[config.mk]
export PLATFORM = ihp-sg13g2
export DESIGN_NAME = switch_button_reader
export DESIGN_NICKNAME = d
export VERILOG_FILES = /design/src/rtl/switch_button_reader.sv
export SDC_FILE = /design/constraint.sdc
export NUM_CORES = 1
export LEC_CHECK = 0
export CAP_MARGIN = 20
export CORE_ASPECT_RATIO = 2
export CORE_MARGIN = 30
export CORE_UTILIZATION = 65
export CTS_CLUSTER_SIZE = 5
export DETAILED_ROUTE_END_ITERATION = 12
export DONT_BUFFER_PORTS = 1
export MAX_ROUTING_LAYER = Metal4
export PLACE_DENSITY = 0.86
export SLEW_MARGIN = 20
export SYNTH_ARGS = -nofsm -noshare
export SYNTH_HDL_FRONTEND = slang
export SYNTH_SLANG_ARGS = --single-unit
[constraint.sdc]
create_clock -name clk -period 2.8 [get_ports clk]
set_clock_uncertainty 0.1 [all_clocks]
set_input_delay 0.42 -clock clk [delete_from_list [all_inputs] [get_ports clk]]
set_output_delay 0.42 -clock clk [all_outputs]
set_load 0.1 [all_outputs]
[src/rtl/switch_button_reader.sv]
// Read-only device-bus peripheral: synchronised, periodically sampled switches and
// debounced push-buttons with sticky press flags that clear when the CPU reads them.
module switch_button_reader #(
  parameter logic [11:0] SWADDR    = 12'h070,
  parameter logic [11:0] BTNADDR   = 12'h074,
  parameter int          DB_CYCLES = 100000,
  parameter int          CNT_W     = 17
) (
  input  logic        clk,
  input  logic        rst,
  input  logic        dv_rd_e,
  input  logic [11:0] dv_addr,
  input  logic [23:0] sw,
  input  logic [4:0]  btn,
  output logic [31:0] data_tocpu
);

  localparam logic [CNT_W-1:0] C_LAST = CNT_W'(DB_CYCLES - 1);
  localparam logic [CNT_W-1:0] C_ONE  = CNT_W'(1);
  localparam logic [CNT_W-1:0] C_ZERO = {CNT_W{1'b0}};

  logic [23:0]            r_sw_m;
  logic [23:0]            r_sw_s;
  logic [4:0]             r_btn_m;
  logic [4:0]             r_btn_s;
  logic [CNT_W-1:0]       r_tick;
  logic [23:0]            r_sw_reg;
  logic [4:0]             r_btn_db;
  logic [4:0]             r_btn_flag;
  logic [4:0][CNT_W-1:0]  r_cnt;

  logic [4:0]             w_db_next;
  logic [4:0][CNT_W-1:0]  w_cnt_next;
  logic [4:0]             w_press;
  logic                   w_rd_btn;

  assign w_rd_btn = dv_rd_e & (dv_addr == BTNADDR);
  assign w_press  = w_db_next & ~r_btn_db;

  // Per-button debounce: accept a new level only after DB_CYCLES consecutive mismatches
  always_comb begin
    w_db_next  = r_btn_db;
    w_cnt_next = r_cnt;
    for (int i = 0; i < 5; i++) begin
      if (r_btn_s[i] == r_btn_db[i]) begin
        w_cnt_next[i] = C_ZERO;
      end else if (r_cnt[i] == C_LAST) begin
        w_db_next[i]  = r_btn_s[i];
        w_cnt_next[i] = C_ZERO;
      end else begin
        w_cnt_next[i] = r_cnt[i] + C_ONE;
      end
    end
  end

  // Synchronisers, switch sample tick, debounce state and sticky press flags
  always_ff @(posedge clk) begin
    if (rst) begin
      r_sw_m     <= 24'd0;
      r_sw_s     <= 24'd0;
      r_btn_m    <= 5'd0;
      r_btn_s    <= 5'd0;
      r_tick     <= C_ZERO;
      r_sw_reg   <= 24'd0;
      r_btn_db   <= 5'd0;
      r_btn_flag <= 5'd0;
      r_cnt      <= {5{C_ZERO}};
    end else begin
      r_sw_m  <= sw;
      r_sw_s  <= r_sw_m;
      r_btn_m <= btn;
      r_btn_s <= r_btn_m;
      if (r_tick == C_LAST) begin
        r_tick   <= C_ZERO;
        r_sw_reg <= r_sw_s;
      end else begin
        r_tick   <= r_tick + C_ONE;
        r_sw_reg <= r_sw_reg;
      end
      r_btn_db   <= w_db_next;
      r_cnt      <= w_cnt_next;
      // A press on the same edge as a read-clear survives the clear
      r_btn_flag <= (w_rd_btn ? 5'd0 : r_btn_flag) | w_press;
    end
  end

  // Zero-wait-state read decode
  always_comb begin
    data_tocpu = 32'd0;
    if (dv_rd_e) begin
      case (dv_addr)
        SWADDR:  data_tocpu = {8'd0, r_sw_reg};
        BTNADDR: data_tocpu = {19'd0, r_btn_flag, 3'd0, r_btn_db};
        default: data_tocpu = 32'd0;
      endcase
    end else begin
      data_tocpu = 32'd0;
    end
  end

endmodule

* Word level (Yosys, flattened, before mapping)
Index checks and enable logic that the tools add are counted.
** Operators by class
- Equal/unequal tests :: 13
- Bitwise logic cells :: 4
- Add/subtract/negate cells :: 6
- Muxes and demuxes :: 13
- Reductions and logical operators :: 6
** Operator list (number)
- 17-bit by 1-bit adder with 17-bit output (second input constant) :: 6
- 17-bit equality test (second input constant) :: 6
- 24-bit case mux with 2 select lines :: 1
- 32-bit 2-to-1 mux :: 1
- 12-bit by 7-bit equality test with 1-bit output (second input constant) :: 2
- 3-bit OR reduction :: 5
- 1-bit 2-to-1 mux :: 10
- 5-bit bitwise AND :: 1
- 1-bit equality test :: 5
- 5-bit 2-to-1 mux :: 1
- 5-bit inverter :: 1
- 5-bit OR :: 1
- 2-bit OR reduction :: 1
- 1-bit bitwise AND :: 1
** Word-level totals
- Word-level logic and storage cells :: 55
- Input port bits :: 44
- Output and inout bits :: 32
- Register bits :: 194

* Depth between registers and ports, before layout
Gate-level depths: netlist (run 1).
- Depth in word-level cells :: 5
- Gate-level depth with buffers :: 9
- Gate-level depth less buffers :: 5

* Least setup slack after synthesis (run 1)
No wires, ideal clock.
- Kind :: in2out
- From :: input dv_rd_e
- To :: output data_tocpu[0]
- Path buffers :: 1
- Data required time :: 2.280 ns
- Data arrival time :: 1.539 ns
- Cell stages on the path :: 5
- Path slack :: 0.741 ns
- Cell sequence :: inv_1 -> nor4_1 -> nand3_1 -> buf_1 -> nor2_1
** Between the ends
- Longest elaborated chain between the ends :: 1
** RTL lines
- start, declared :: line 11 : input logic dv_rd_e,
- 32-bit 2-to-1 mux :: line 90 : if (dv_rd_e) begin
- end, declared :: line 15 : output logic [31:0] data_tocpu
Every way passes these cells.

* Final worst setup path (run 1)
- From :: input dv_rd_e
- To :: output data_tocpu[16]
Same word-level chain as after synthesis.

==> results of run 1 <==
-- final timing paths --
kind,start,to,cells after the start
worst min-delay path,rst,r_btn_m[2]$_SDFF_PP0_,1
worst max register to register,r_tick[0]$_SDFF_PP0_,r_sw_reg[3]$_SDFFE_PP0P_,8
worst max-delay path,dv_rd_e,data_tocpu[16],7
worst min register to register,r_sw_m[8]$_SDFF_PP0_,r_sw_s[8]$_SDFF_PP0_,1
-- synthesized netlist by cell type, types with 2 or more instances --
| cell | instances | share of area, % |
|---|---|---|
| nand3_1 | 24 | 1.4 |
| nor2_1 | 115 | 5.3 |
| mux2_1 | 5 | 0.57 |
| xor2_1 | 47 | 4.3 |
| nor2b_1 | 74 | 4.2 |
| and3_1 | 4 | 0.32 |
| buf_1 | 27 | 1.2 |
| a21oi_1 | 35 | 2.0 |
| and4_1 | 6 | 0.55 |
| dfrbpq_1 | 194 | 60 |
| nor4_1 | 14 | 0.96 |
| nand2b_1 | 33 | 1.9 |
| inv_1 | 22 | 0.76 |
| nor4_2 | 2 | 0.27 |
| nor2_2 | 14 | 0.96 |
| nor3_1 | 15 | 0.86 |
| xnor2_1 | 53 | 4.9 |
| nand2_1 | 68 | 3.1 |
| buf_2 | 14 | 0.80 |
| o21ai_1 | 6 | 0.34 |
| nand3b_1 | 5 | 0.40 |
| and2_1 | 19 | 1.1 |
| nand4_1 | 29 | 2.0 |
| buf_8 | 7 | 1.0 |
-- kinds of logic after synthesis --
group | after synthesis
simple gates | 427
other cells | 2
mux | 5
compound gates | 41
buf+inv | 72
xor+xnor | 100
flops | 194
-- layout make-up --
type                       count  share of cell area (%)
sequential                   194                    50.6
multi-input combinational    573                    30.2
clock buffer                  49                    8.01
tie                          202                    7.80
timing repair buffer          53                    2.71
inverter                      22                   0.637
clock inverter                 2                  0.0580
-- worst max-delay path, cell delays in order --
cell	delay (ps)
inv_1	20
nor4_1	200
nand3_1	190
nor2_1	300
buf_1	210
and2_1	120
buf_2	220
-- layer usage --
metal	track usage, %	wire (um)	up-vias
Metal1	-	-	3185
Metal2	18.9	14100	2480
Metal3	9.03	8740	70
Metal4	0	427	0
Metal5	-	0	-
-- power by group --
part	switching, W	internal [W]	total, W
combinational	0.0000690	0.0000343	0.000103
clock	0.000803	0.00170	0.00250
sequential	0.0000113	0.00380	0.00381
total	0.000884	0.00553	0.00641
-- per-stage QoR --
stage               power (W)  worst slack (ps)  cells
floorplan             0.00394               741   1041
global placement      0.00392               623   1033
detailed placement    0.00393               542   1033
CTS                   0.00643               542   1084
global route          0.00656               380   1095
finish                0.00641               603   1095
==> metrics, run 1 <==
Compound-Gate Fraction of Synth Area=between 2 and 2.5%; DIE HEIGHT=281 um; Power Dens Cells=roughly 340 nW/um^2; max-fanout violation count=1; clock latency on the worst-skew pair=roughly 370 ps; Longest Clk Path Bufs=3; DRC Markers=0; vias in the first global route=roughly 6000; fmax=~460 MHz; initial core utilization=65.8%; Leakage Power=442 nW; Tightest Pin Transition=441 ps; fin crit share=78.5%; Synth warnings=1; CTS tree=built; clock sinks=194; number of max-cap violations=0; grt total ovfl=0; FILL cells=951; initial antenna violation count=0; Reg2Reg Setup Slack=about 940 ps; Rel. slew slack=about 80%; xor and xnor area share after synthesis=just over 9%; largest family of logic cells by synthesized area=simple AND/OR/NAND/NOR gates; Cells after Synth=841; cts repair resizes=0; Tmin final=2200 ps; Mean Syn Cell Area=around 19 um^2; sequential share of the synthesized area=about three fifths; failing checks=max-fanout violations; worst vdd ir=~0.0055 V; share of post-route cells with drive strength above 1=7.49%; First-pass DRT Iterations=4; number of tapcells=0; Worst setup SP type=primary input; top_reg_cell synth=dfrbpq_1; Port Buffers=0; core footprint=around 24000 um^2; Wirelength per Cell=~21 um; Root Buffer Master=buf_8; mux cell area share after synthesis=0.572%; Post-Synthesis Cell Area=15900 um^2; WP data arrival=between 1500 and 2000 ps; worst hold slack=between 15 and 20 ps; final core utilization=between 70% and 80%; synthesized flop and latch total=194; Layout Nets=1139; Placer Congestion=about 0.65; Hold Path Class=primary input to flop; post-synthesis simple-gate area fraction=approximately a quarter; detailed router's first-iteration violation count=between 200 and 300; DR vias/cell=about 5.2; cts bufs inserted=just under 50; Placement Cell Area=around 17000 um^2; WP data required=around 2300 ps; WS Path Type=primary input to output pin; register area=9500 um^2; Fin. Hold Viols=0; commonest non-fill, non-tap cells in the layout=194 x dfrbpq_1, 194 x tiehi, 115 x nor2_1; unrepaired setup endpoints after global routing=no; Largest register FFs=85; Rows=58; Max Slew Vio Count=0; Fin Setup TNS=0 ps; hpwl dp=between 15000 and 20000 um; DR vias=between 5000 and 6000; gr usage total=between 9 and 10%; Post-Route WL=23300 um; buffer count from post-CTS setup fixing=0; first-pass GRT wire length=~38000 um; H-tree depth=5; CTS clk-pin slew, worst paths=roughly 30 ps; Hold-fix buffers, CTS=0; area of the multi-input gates=5670 um^2; Die W=~170 um; ant diodes=0; die area=approximately 48000 um^2; status=complete, but fails checks; post-route ant nets=0; largest net degree at the start of global routing=about 110; Netlist cell types=33; Biggest register=r_cnt; fin area=18800 um^2; CP Max Fanout=8; Ports=76; final setup violation count=0; Worst Setup End Kind=output pin; Layout area overhead=18.5%
Note: power is estimated with default switching activity, not from simulation.
==> run 2, diff against run 1 <==
--- a/config.mk
+++ b/config.mk
@@ -8,12 +8,12 @@
 export CAP_MARGIN = 20
 export CORE_ASPECT_RATIO = 2
 export CORE_MARGIN = 30
-export CORE_UTILIZATION = 65
+export CORE_UTILIZATION = 61
 export CTS_CLUSTER_SIZE = 5
 export DETAILED_ROUTE_END_ITERATION = 12
 export DONT_BUFFER_PORTS = 1
 export MAX_ROUTING_LAYER = Metal4
-export PLACE_DENSITY = 0.86
+export PLACE_DENSITY = 0.81
 export SLEW_MARGIN = 20
 export SYNTH_ARGS = -nofsm -noshare
 export SYNTH_HDL_FRONTEND = slang
==> constraint.sdc (replaced) <==
create_clock -name clk -period 2.26 [get_ports clk]
set_clock_uncertainty 0.1 [all_clocks]
set_input_delay 0.339 -clock clk [delete_from_list [all_inputs] [get_ports clk]]
set_output_delay 0.339 -clock clk [all_outputs]
set_load 0.1 [all_outputs]
==> run 2 against run 1 <==
Net effect:
- final area increased by 5.6%
- combinational power increased by 91%
- hold slack got worse by 3.3 ps
- highest routed layer unchanged
- total power increased by 25%
- cell count increased by 5.3%
- the flow still finishes with violations (max-fanout violations)
- largest cell class unchanged
==> metrics, run 2 (synthesis results as in run 1) <==
clock sinks=194 (unchanged); clock latency on the worst-skew pair=370 ps (about the same); Power Dens Cells=405 nW/um^2 (+19%); FILL cells=1004 (+5.6%); commonest non-fill, non-tap cells in the layout=194 x dfrbpq_1, 194 x tiehi, 115 x nor2_1; number of max-cap violations=0 (unchanged); First-pass DRT Iterations=5 (+1); Reg2Reg Setup Slack=520 ps (-420 ps); first-pass GRT wire length=41800 um (+9.9%); DRC Markers=0 (unchanged); WP data required=1820 ps (-460 ps); Layout Nets=1197 (+5.1%); Tightest Pin Transition=488 ps (+47.3 ps); Longest Clk Path Bufs=3 (unchanged); Placer Congestion=0.649 (+0.25%); Worst Hold Path Cells=2 (+1); post-route ant nets=0 (unchanged); share of post-route cells with drive strength above 1=8.15% (+0.66 points); Tmin final=1950 ps; grt total ovfl=0 (unchanged); WS Path Type=primary input to output pin; H-tree depth=5 (unchanged); detailed router's first-iteration violation count=418 (+60%); Layout area overhead=25.1%; CP Max Fanout=8 (unchanged); Fin Setup TNS=0 ps (unchanged); Post-Route WL=26800 um (+15%); cts repair resizes=0 (unchanged); reg2reg start=r_tick[0]$_SDFF_PP0_; FF-to-FF path depth=7 (-1); die area=50100 um^2 (+4.7%); DR vias/cell=5.40 (+3.1%); ant diodes=0 (unchanged); initial antenna violation count=0 (unchanged); Largest register FFs=85 (unchanged); DIE HEIGHT=288 um (+2.5%); Root Buffer Master=buf_8; vias in the first global route=6182 (+2.9%); gr usage total=9.85% (+0.56 points); CP endpoint=data_tocpu[16]; Rel. slew slack=80.5% (-1.9 points); worst hold slack=15.1 ps (-3.26 ps); largest net degree at the start of global routing=43 (-59%); fin crit share=roughly 86%; Rows=60 (+3.4%); Max Slew Vio Count=0 (unchanged); Fin. Hold Viols=0 (unchanged); unrepaired setup endpoints after global routing=no; core footprint=25800 um^2 (+7.1%); cts bufs inserted=49 (unchanged); final setup violation count=0 (unchanged); number of tapcells=0 (unchanged); Ports=76 (unchanged); RR Endpoint=r_sw_reg[3]$_SDFFE_PP0P_; failing checks=max-fanout violations; CP Launch Point=dv_rd_e; Biggest register=r_cnt; Wirelength per Cell=23.2 um (+9.2%); Die W=174 um (+2.1%); initial core utilization=61.5% (-4.3 points); Port Buffers=0 (unchanged); crit path max-delay cell type=nor2_1; WP data arrival=1510 ps (-170 ps); CTS tree=built; status=complete, but fails checks; fin area=19800 um^2 (+5.6%); hpwl dp=17200 um (+6.8%); Crit path largest cell delay=290 ps (about the same); Worst setup SP type=primary input; worst path cell trace=inv_1, nor4_1, nand3_1, nor2_1, buf_2, and2_1, buf_8; max-fanout violation count=1 (unchanged); fmax=around 510 MHz; worst vdd ir=0.00455 V (-18%); Placement Cell Area=17400 um^2 (+1.5%); Hold Path Class=primary input to flop; buffer count from post-CTS setup fixing=0 (unchanged); CTS clk-pin slew, worst paths=30 ps (about the same); Hold-fix buffers, CTS=55 (+55); Worst Setup End Kind=output pin; DR vias=6227 (+8.6%); Leakage Power=513 nW (+16%)
-- run 2: final cells by class --
class | instances | area, um^2 | area share, %
clock buffer | 49 | 1500 | 7.59
clock inverter | 2 | 10.9 | 0.0549
inverter | 22 | 120 | 0.604
multi-input combinational | 573 | 5670 | 28.6
sequential | 194 | 9500 | 47.9
tie | 202 | 1470 | 7.39
timing repair buffer | 111 | 1550 | 7.84
-- run 2: worst min path at each step --
stage / start / endpoint / slack [ps]
after global placement: r_sw_m[15]$_SDFF_PP0_ / r_sw_s[15]$_SDFF_PP0_ / 150
after detailed placement: r_sw_m[19]$_SDFF_PP0_ / r_sw_s[19]$_SDFF_PP0_ / 150
after floorplan: r_btn_m[0]$_SDFF_PP0_ / r_btn_s[0]$_SDFF_PP0_ / 150
after CTS: rst / r_btn_flag[3]$_SDFF_PP0_ / 20
after global routing: rst / r_btn_flag[1]$_SDFF_PP0_ / 8
final: rst / r_btn_flag[2]$_SDFF_PP0_ / 20
-- run 2: critical path, delay by kind of cell --
kind	cells	cell delay, ps
buf+inv	3	310
simple gates	4	840
-- run 2: per-stage QoR --
| step | util, % | setup WS [ps] | power [W] | std cells |
|---|---|---|---|---|
| finish | 76.9 | 311 | 0.00803 | 1153 |
| global route | 76.9 | 146 | 0.00822 | 1153 |
| CTS | 76.6 | 279 | 0.00804 | 1144 |
| detailed placement | 67.3 | 287 | 0.00487 | 1038 |
| global placement | 67.3 | 345 | 0.00487 | 1038 |
| floorplan | - | 363 | 0.00488 | 1041 |
-- run 2: report_power, final --
group	switching (W)	internal [W]
sequential	0.0000151	0.00470
clock	0.00101	0.00210
combinational	0.000111	0.0000855
total	0.00114	0.00689
-- run 2: routing by layer --
layer	wire length [um]	track usage [%]	share of wire (%)	vias up
Metal4	1030	0.0699	3.8	0
Metal2	16600	21.2	62	2771
Metal1	-	-	-	3302
Metal3	9200	8.60	34	154
Metal5	0	-	0	-
==> run 3, diff against run 2 <==
==> constraint.sdc (replaced) <==
create_clock -name clk -period 2.26 [get_ports clk]
set_clock_uncertainty 0.1 [all_clocks]
set_input_delay 0.226 -clock clk [delete_from_list [all_inputs] [get_ports clk]]
set_output_delay 0.226 -clock clk [all_outputs]
set_load 0.1 [all_outputs]
==> run 3 against run 2 <==
Net effect:
- the flow still finishes with violations (max-fanout violations)
- sequential power is essentially flat
- via count down 3.2%
- flip-flop and latch count unchanged
- highest routed layer unchanged
- clock power is essentially flat
- hold slack better by 88 ps
- sequential share of layout area fell by 0.17 points
- worst setup slack better by 190 ps
- non-clock buffer count is 7 higher
- count of clock-buffer cells in the layout unchanged
- total power shrank 0.14%
- routed wire length decreased by 6.0%
- core utilization is 0.27 points higher
==> metrics, run 3 (synthesis results as in run 1) <==
status=complete, but fails checks; failing checks=max-fanout violations; core footprint=25800 um^2 (unchanged); ant diodes=0 (unchanged); Longest Clk Path Bufs=3 (unchanged); grt total ovfl=0 (unchanged); Max Slew Vio Count=0 (unchanged); post-route ant nets=0 (unchanged); Reg2Reg Setup Slack=500 ps (-20 ps); P_int=0.00689 W (about the same); H-tree depth=5 (unchanged); Hold Path Sink=r_btn_flag[2]$_SDFF_PP0_; Rel. slew slack=82.8% (+2.3 points); RR Endpoint=r_cnt[22]$_SDFF_PP0_; Tmin final=1760 ps (-186 ps); HP Start=dv_addr[2]; worst hold slack=103 ps (+87.5 ps); number of tapcells=0 (unchanged); clock sinks=194 (unchanged); Layout Nets=1204 (+0.58%); Fin Setup TNS=0 ps (unchanged); DR vias/cell=5.20 (-3.8%); CTS tree=built; max-fanout violation count=1 (unchanged); fmax=567 MHz (+11%); cts repair resizes=0 (unchanged); Hold Path Class=primary input to flop; Biggest register=r_cnt; die area=50100 um^2 (unchanged); Placed Instances=1038 (unchanged); WP data required=2410 ps (+590 ps); WS Path Type=flop to flop; fin crit share=78.0% (-8.2 points); Psw=0.00112 W (-1.3%); commonest non-fill, non-tap cells in the layout=194 x dfrbpq_1, 194 x tiehi, 115 x nor2_1; WP data arrival=1910 ps (+400 ps); Non-Filler Instances=1160 (+0.61%); share of post-route cells with drive strength above 1=7.76% (-0.39 points); final core utilization=77.1% (+0.27 points); Fin. Hold Viols=0 (unchanged); First-pass DRT Iterations=4 (-1); hpwl dp=16800 um (-2.3%); DRC Markers=0 (unchanged); number of max-cap violations=0 (unchanged); initial antenna violation count=0 (unchanged); Power Dens Cells=403 nW/um^2 (-0.49%); post-route total power=0.00802 W (-0.14%); Worst Setup End Kind=flop; vias in the first global route=6194 (+0.19%); CP Max Fanout=7 (-1); FF-to-FF path depth=6 (-1); Reg power frac=58.8% (about the same); reg2reg start=r_cnt[17]$_SDFF_PP0_; Leakage Power=508 nW (-0.91%); final setup violation count=0 (unchanged); CTS clk-pin slew, worst paths=30 ps (about the same); clock network power share=38.7% (about the same); Tightest Pin Transition=431 ps (-56.6 ps); gr usage total=9.27% (-0.59 points); Wirelength per Cell=21.7 um (-6.5%); largest net degree at the start of global routing=76 (+77%); DIE HEIGHT=288 um (unchanged); detailed router's first-iteration violation count=280 (-33%); worst vdd ir=0.0188 V (+310%); Port Buffers=0 (unchanged); Sw Ratio=14.0% (-0.16 points); clock latency on the worst-skew pair=370 ps (about the same); Layout area overhead=25.5%; Worst setup SP type=flop; Root Buffer Master=buf_8; Hold-fix buffers, CTS=58 (+5.5%); initial core utilization=61.5% (unchanged); Combinational Power Share=2.5% (about the same); unrepaired setup endpoints after global routing=no; Largest register FFs=85 (unchanged); Placer Congestion=0.647 (-0.32%); Post-Route WL=25200 um (-6.0%); Ports=76 (unchanged); Worst Hold Path Cells=3 (+1); Die W=174 um (unchanged); first-pass GRT wire length=39900 um (-4.6%); buffer count from post-CTS setup fixing=0 (unchanged); Rows=60 (unchanged); DR vias=6029 (-3.2%); cts bufs inserted=49 (unchanged)
==> run 3: cell count changes in the layout (fill, tap and decap cells not counted), sizes merged <==
cell,before,now
buf,105,109
dlygate4sd3,55,58
==> run 3: final cells by class <==
cell class | count | area [um^2]
clock buffers | 49 | 1500
tie cells | 202 | 1470
repair buffers | 118 | 1630
multi-input cells | 573 | 5670
inverters | 22 | 120
clock inverters | 2 | 10.9
fillers | 1003 | 5900
flip-flops and latches | 194 | 9500
==> run 3: metrics by stage <==
step	setup slack, ps	instance area, um^2
3_5_place_dp	508	17300
2_1_floorplan	589	17300
4_1_cts	98.0	19800
3_3_place_gp	567	17300
5_1_grt	295	19900
6_report	497	19900
==> run 3: worst max-delay path by stage <==
stage	start	end	slack [ps]	cells after the start
floorplan	dv_rd_e	data_tocpu[0]	590	5
finish	r_cnt[17]$_SDFF_PP0_	r_cnt[22]$_SDFF_PP0_	500	6
global route	r_cnt[17]$_SDFF_PP0_	r_cnt[22]$_SDFF_PP0_	300	6
CTS	rst	r_cnt[55]$_SDFF_PP0_	100	5
detailed placement	r_cnt[17]$_SDFF_PP0_	r_cnt[22]$_SDFF_PP0_	510	6
global placement	dv_rd_e	data_tocpu[3]	570	7
==> run 3: metal layers <==
| metal | GRT usage [%] | vias to the layer above | wire, um |
|---|---|---|---|
| Metal1 | - | 3313 | - |
| Metal4 | 0.210 | 0 | 551 |
| Metal2 | 19.5 | 2622 | 15700 |
| Metal3 | 8.37 | 94 | 8960 |
| Metal5 | - | - | 0 |
==> run 3: worst max-delay path, cell delays in order (launching register included) <==
cell and delay, ps:
dfrbpq_1 230, nand4_1 330, nor2_1 250, nand4_1 290, nand2b_1 180, buf_1 190
nor2_1 70
==> run 3: power groups by stage <==
stage | Sequential [W] | Clock (W) | Combinational [W]
after floorplan | 0.00475 | 0 | 0.000128
after global placement | 0.00476 | 0 | 0.000108
after detailed placement | 0.00476 | 0 | 0.000109
after CTS | 0.00472 | 0.00313 | 0.000183
after global routing | 0.00472 | 0.00327 | 0.000219
final | 0.00472 | 0.00310 | 0.000199
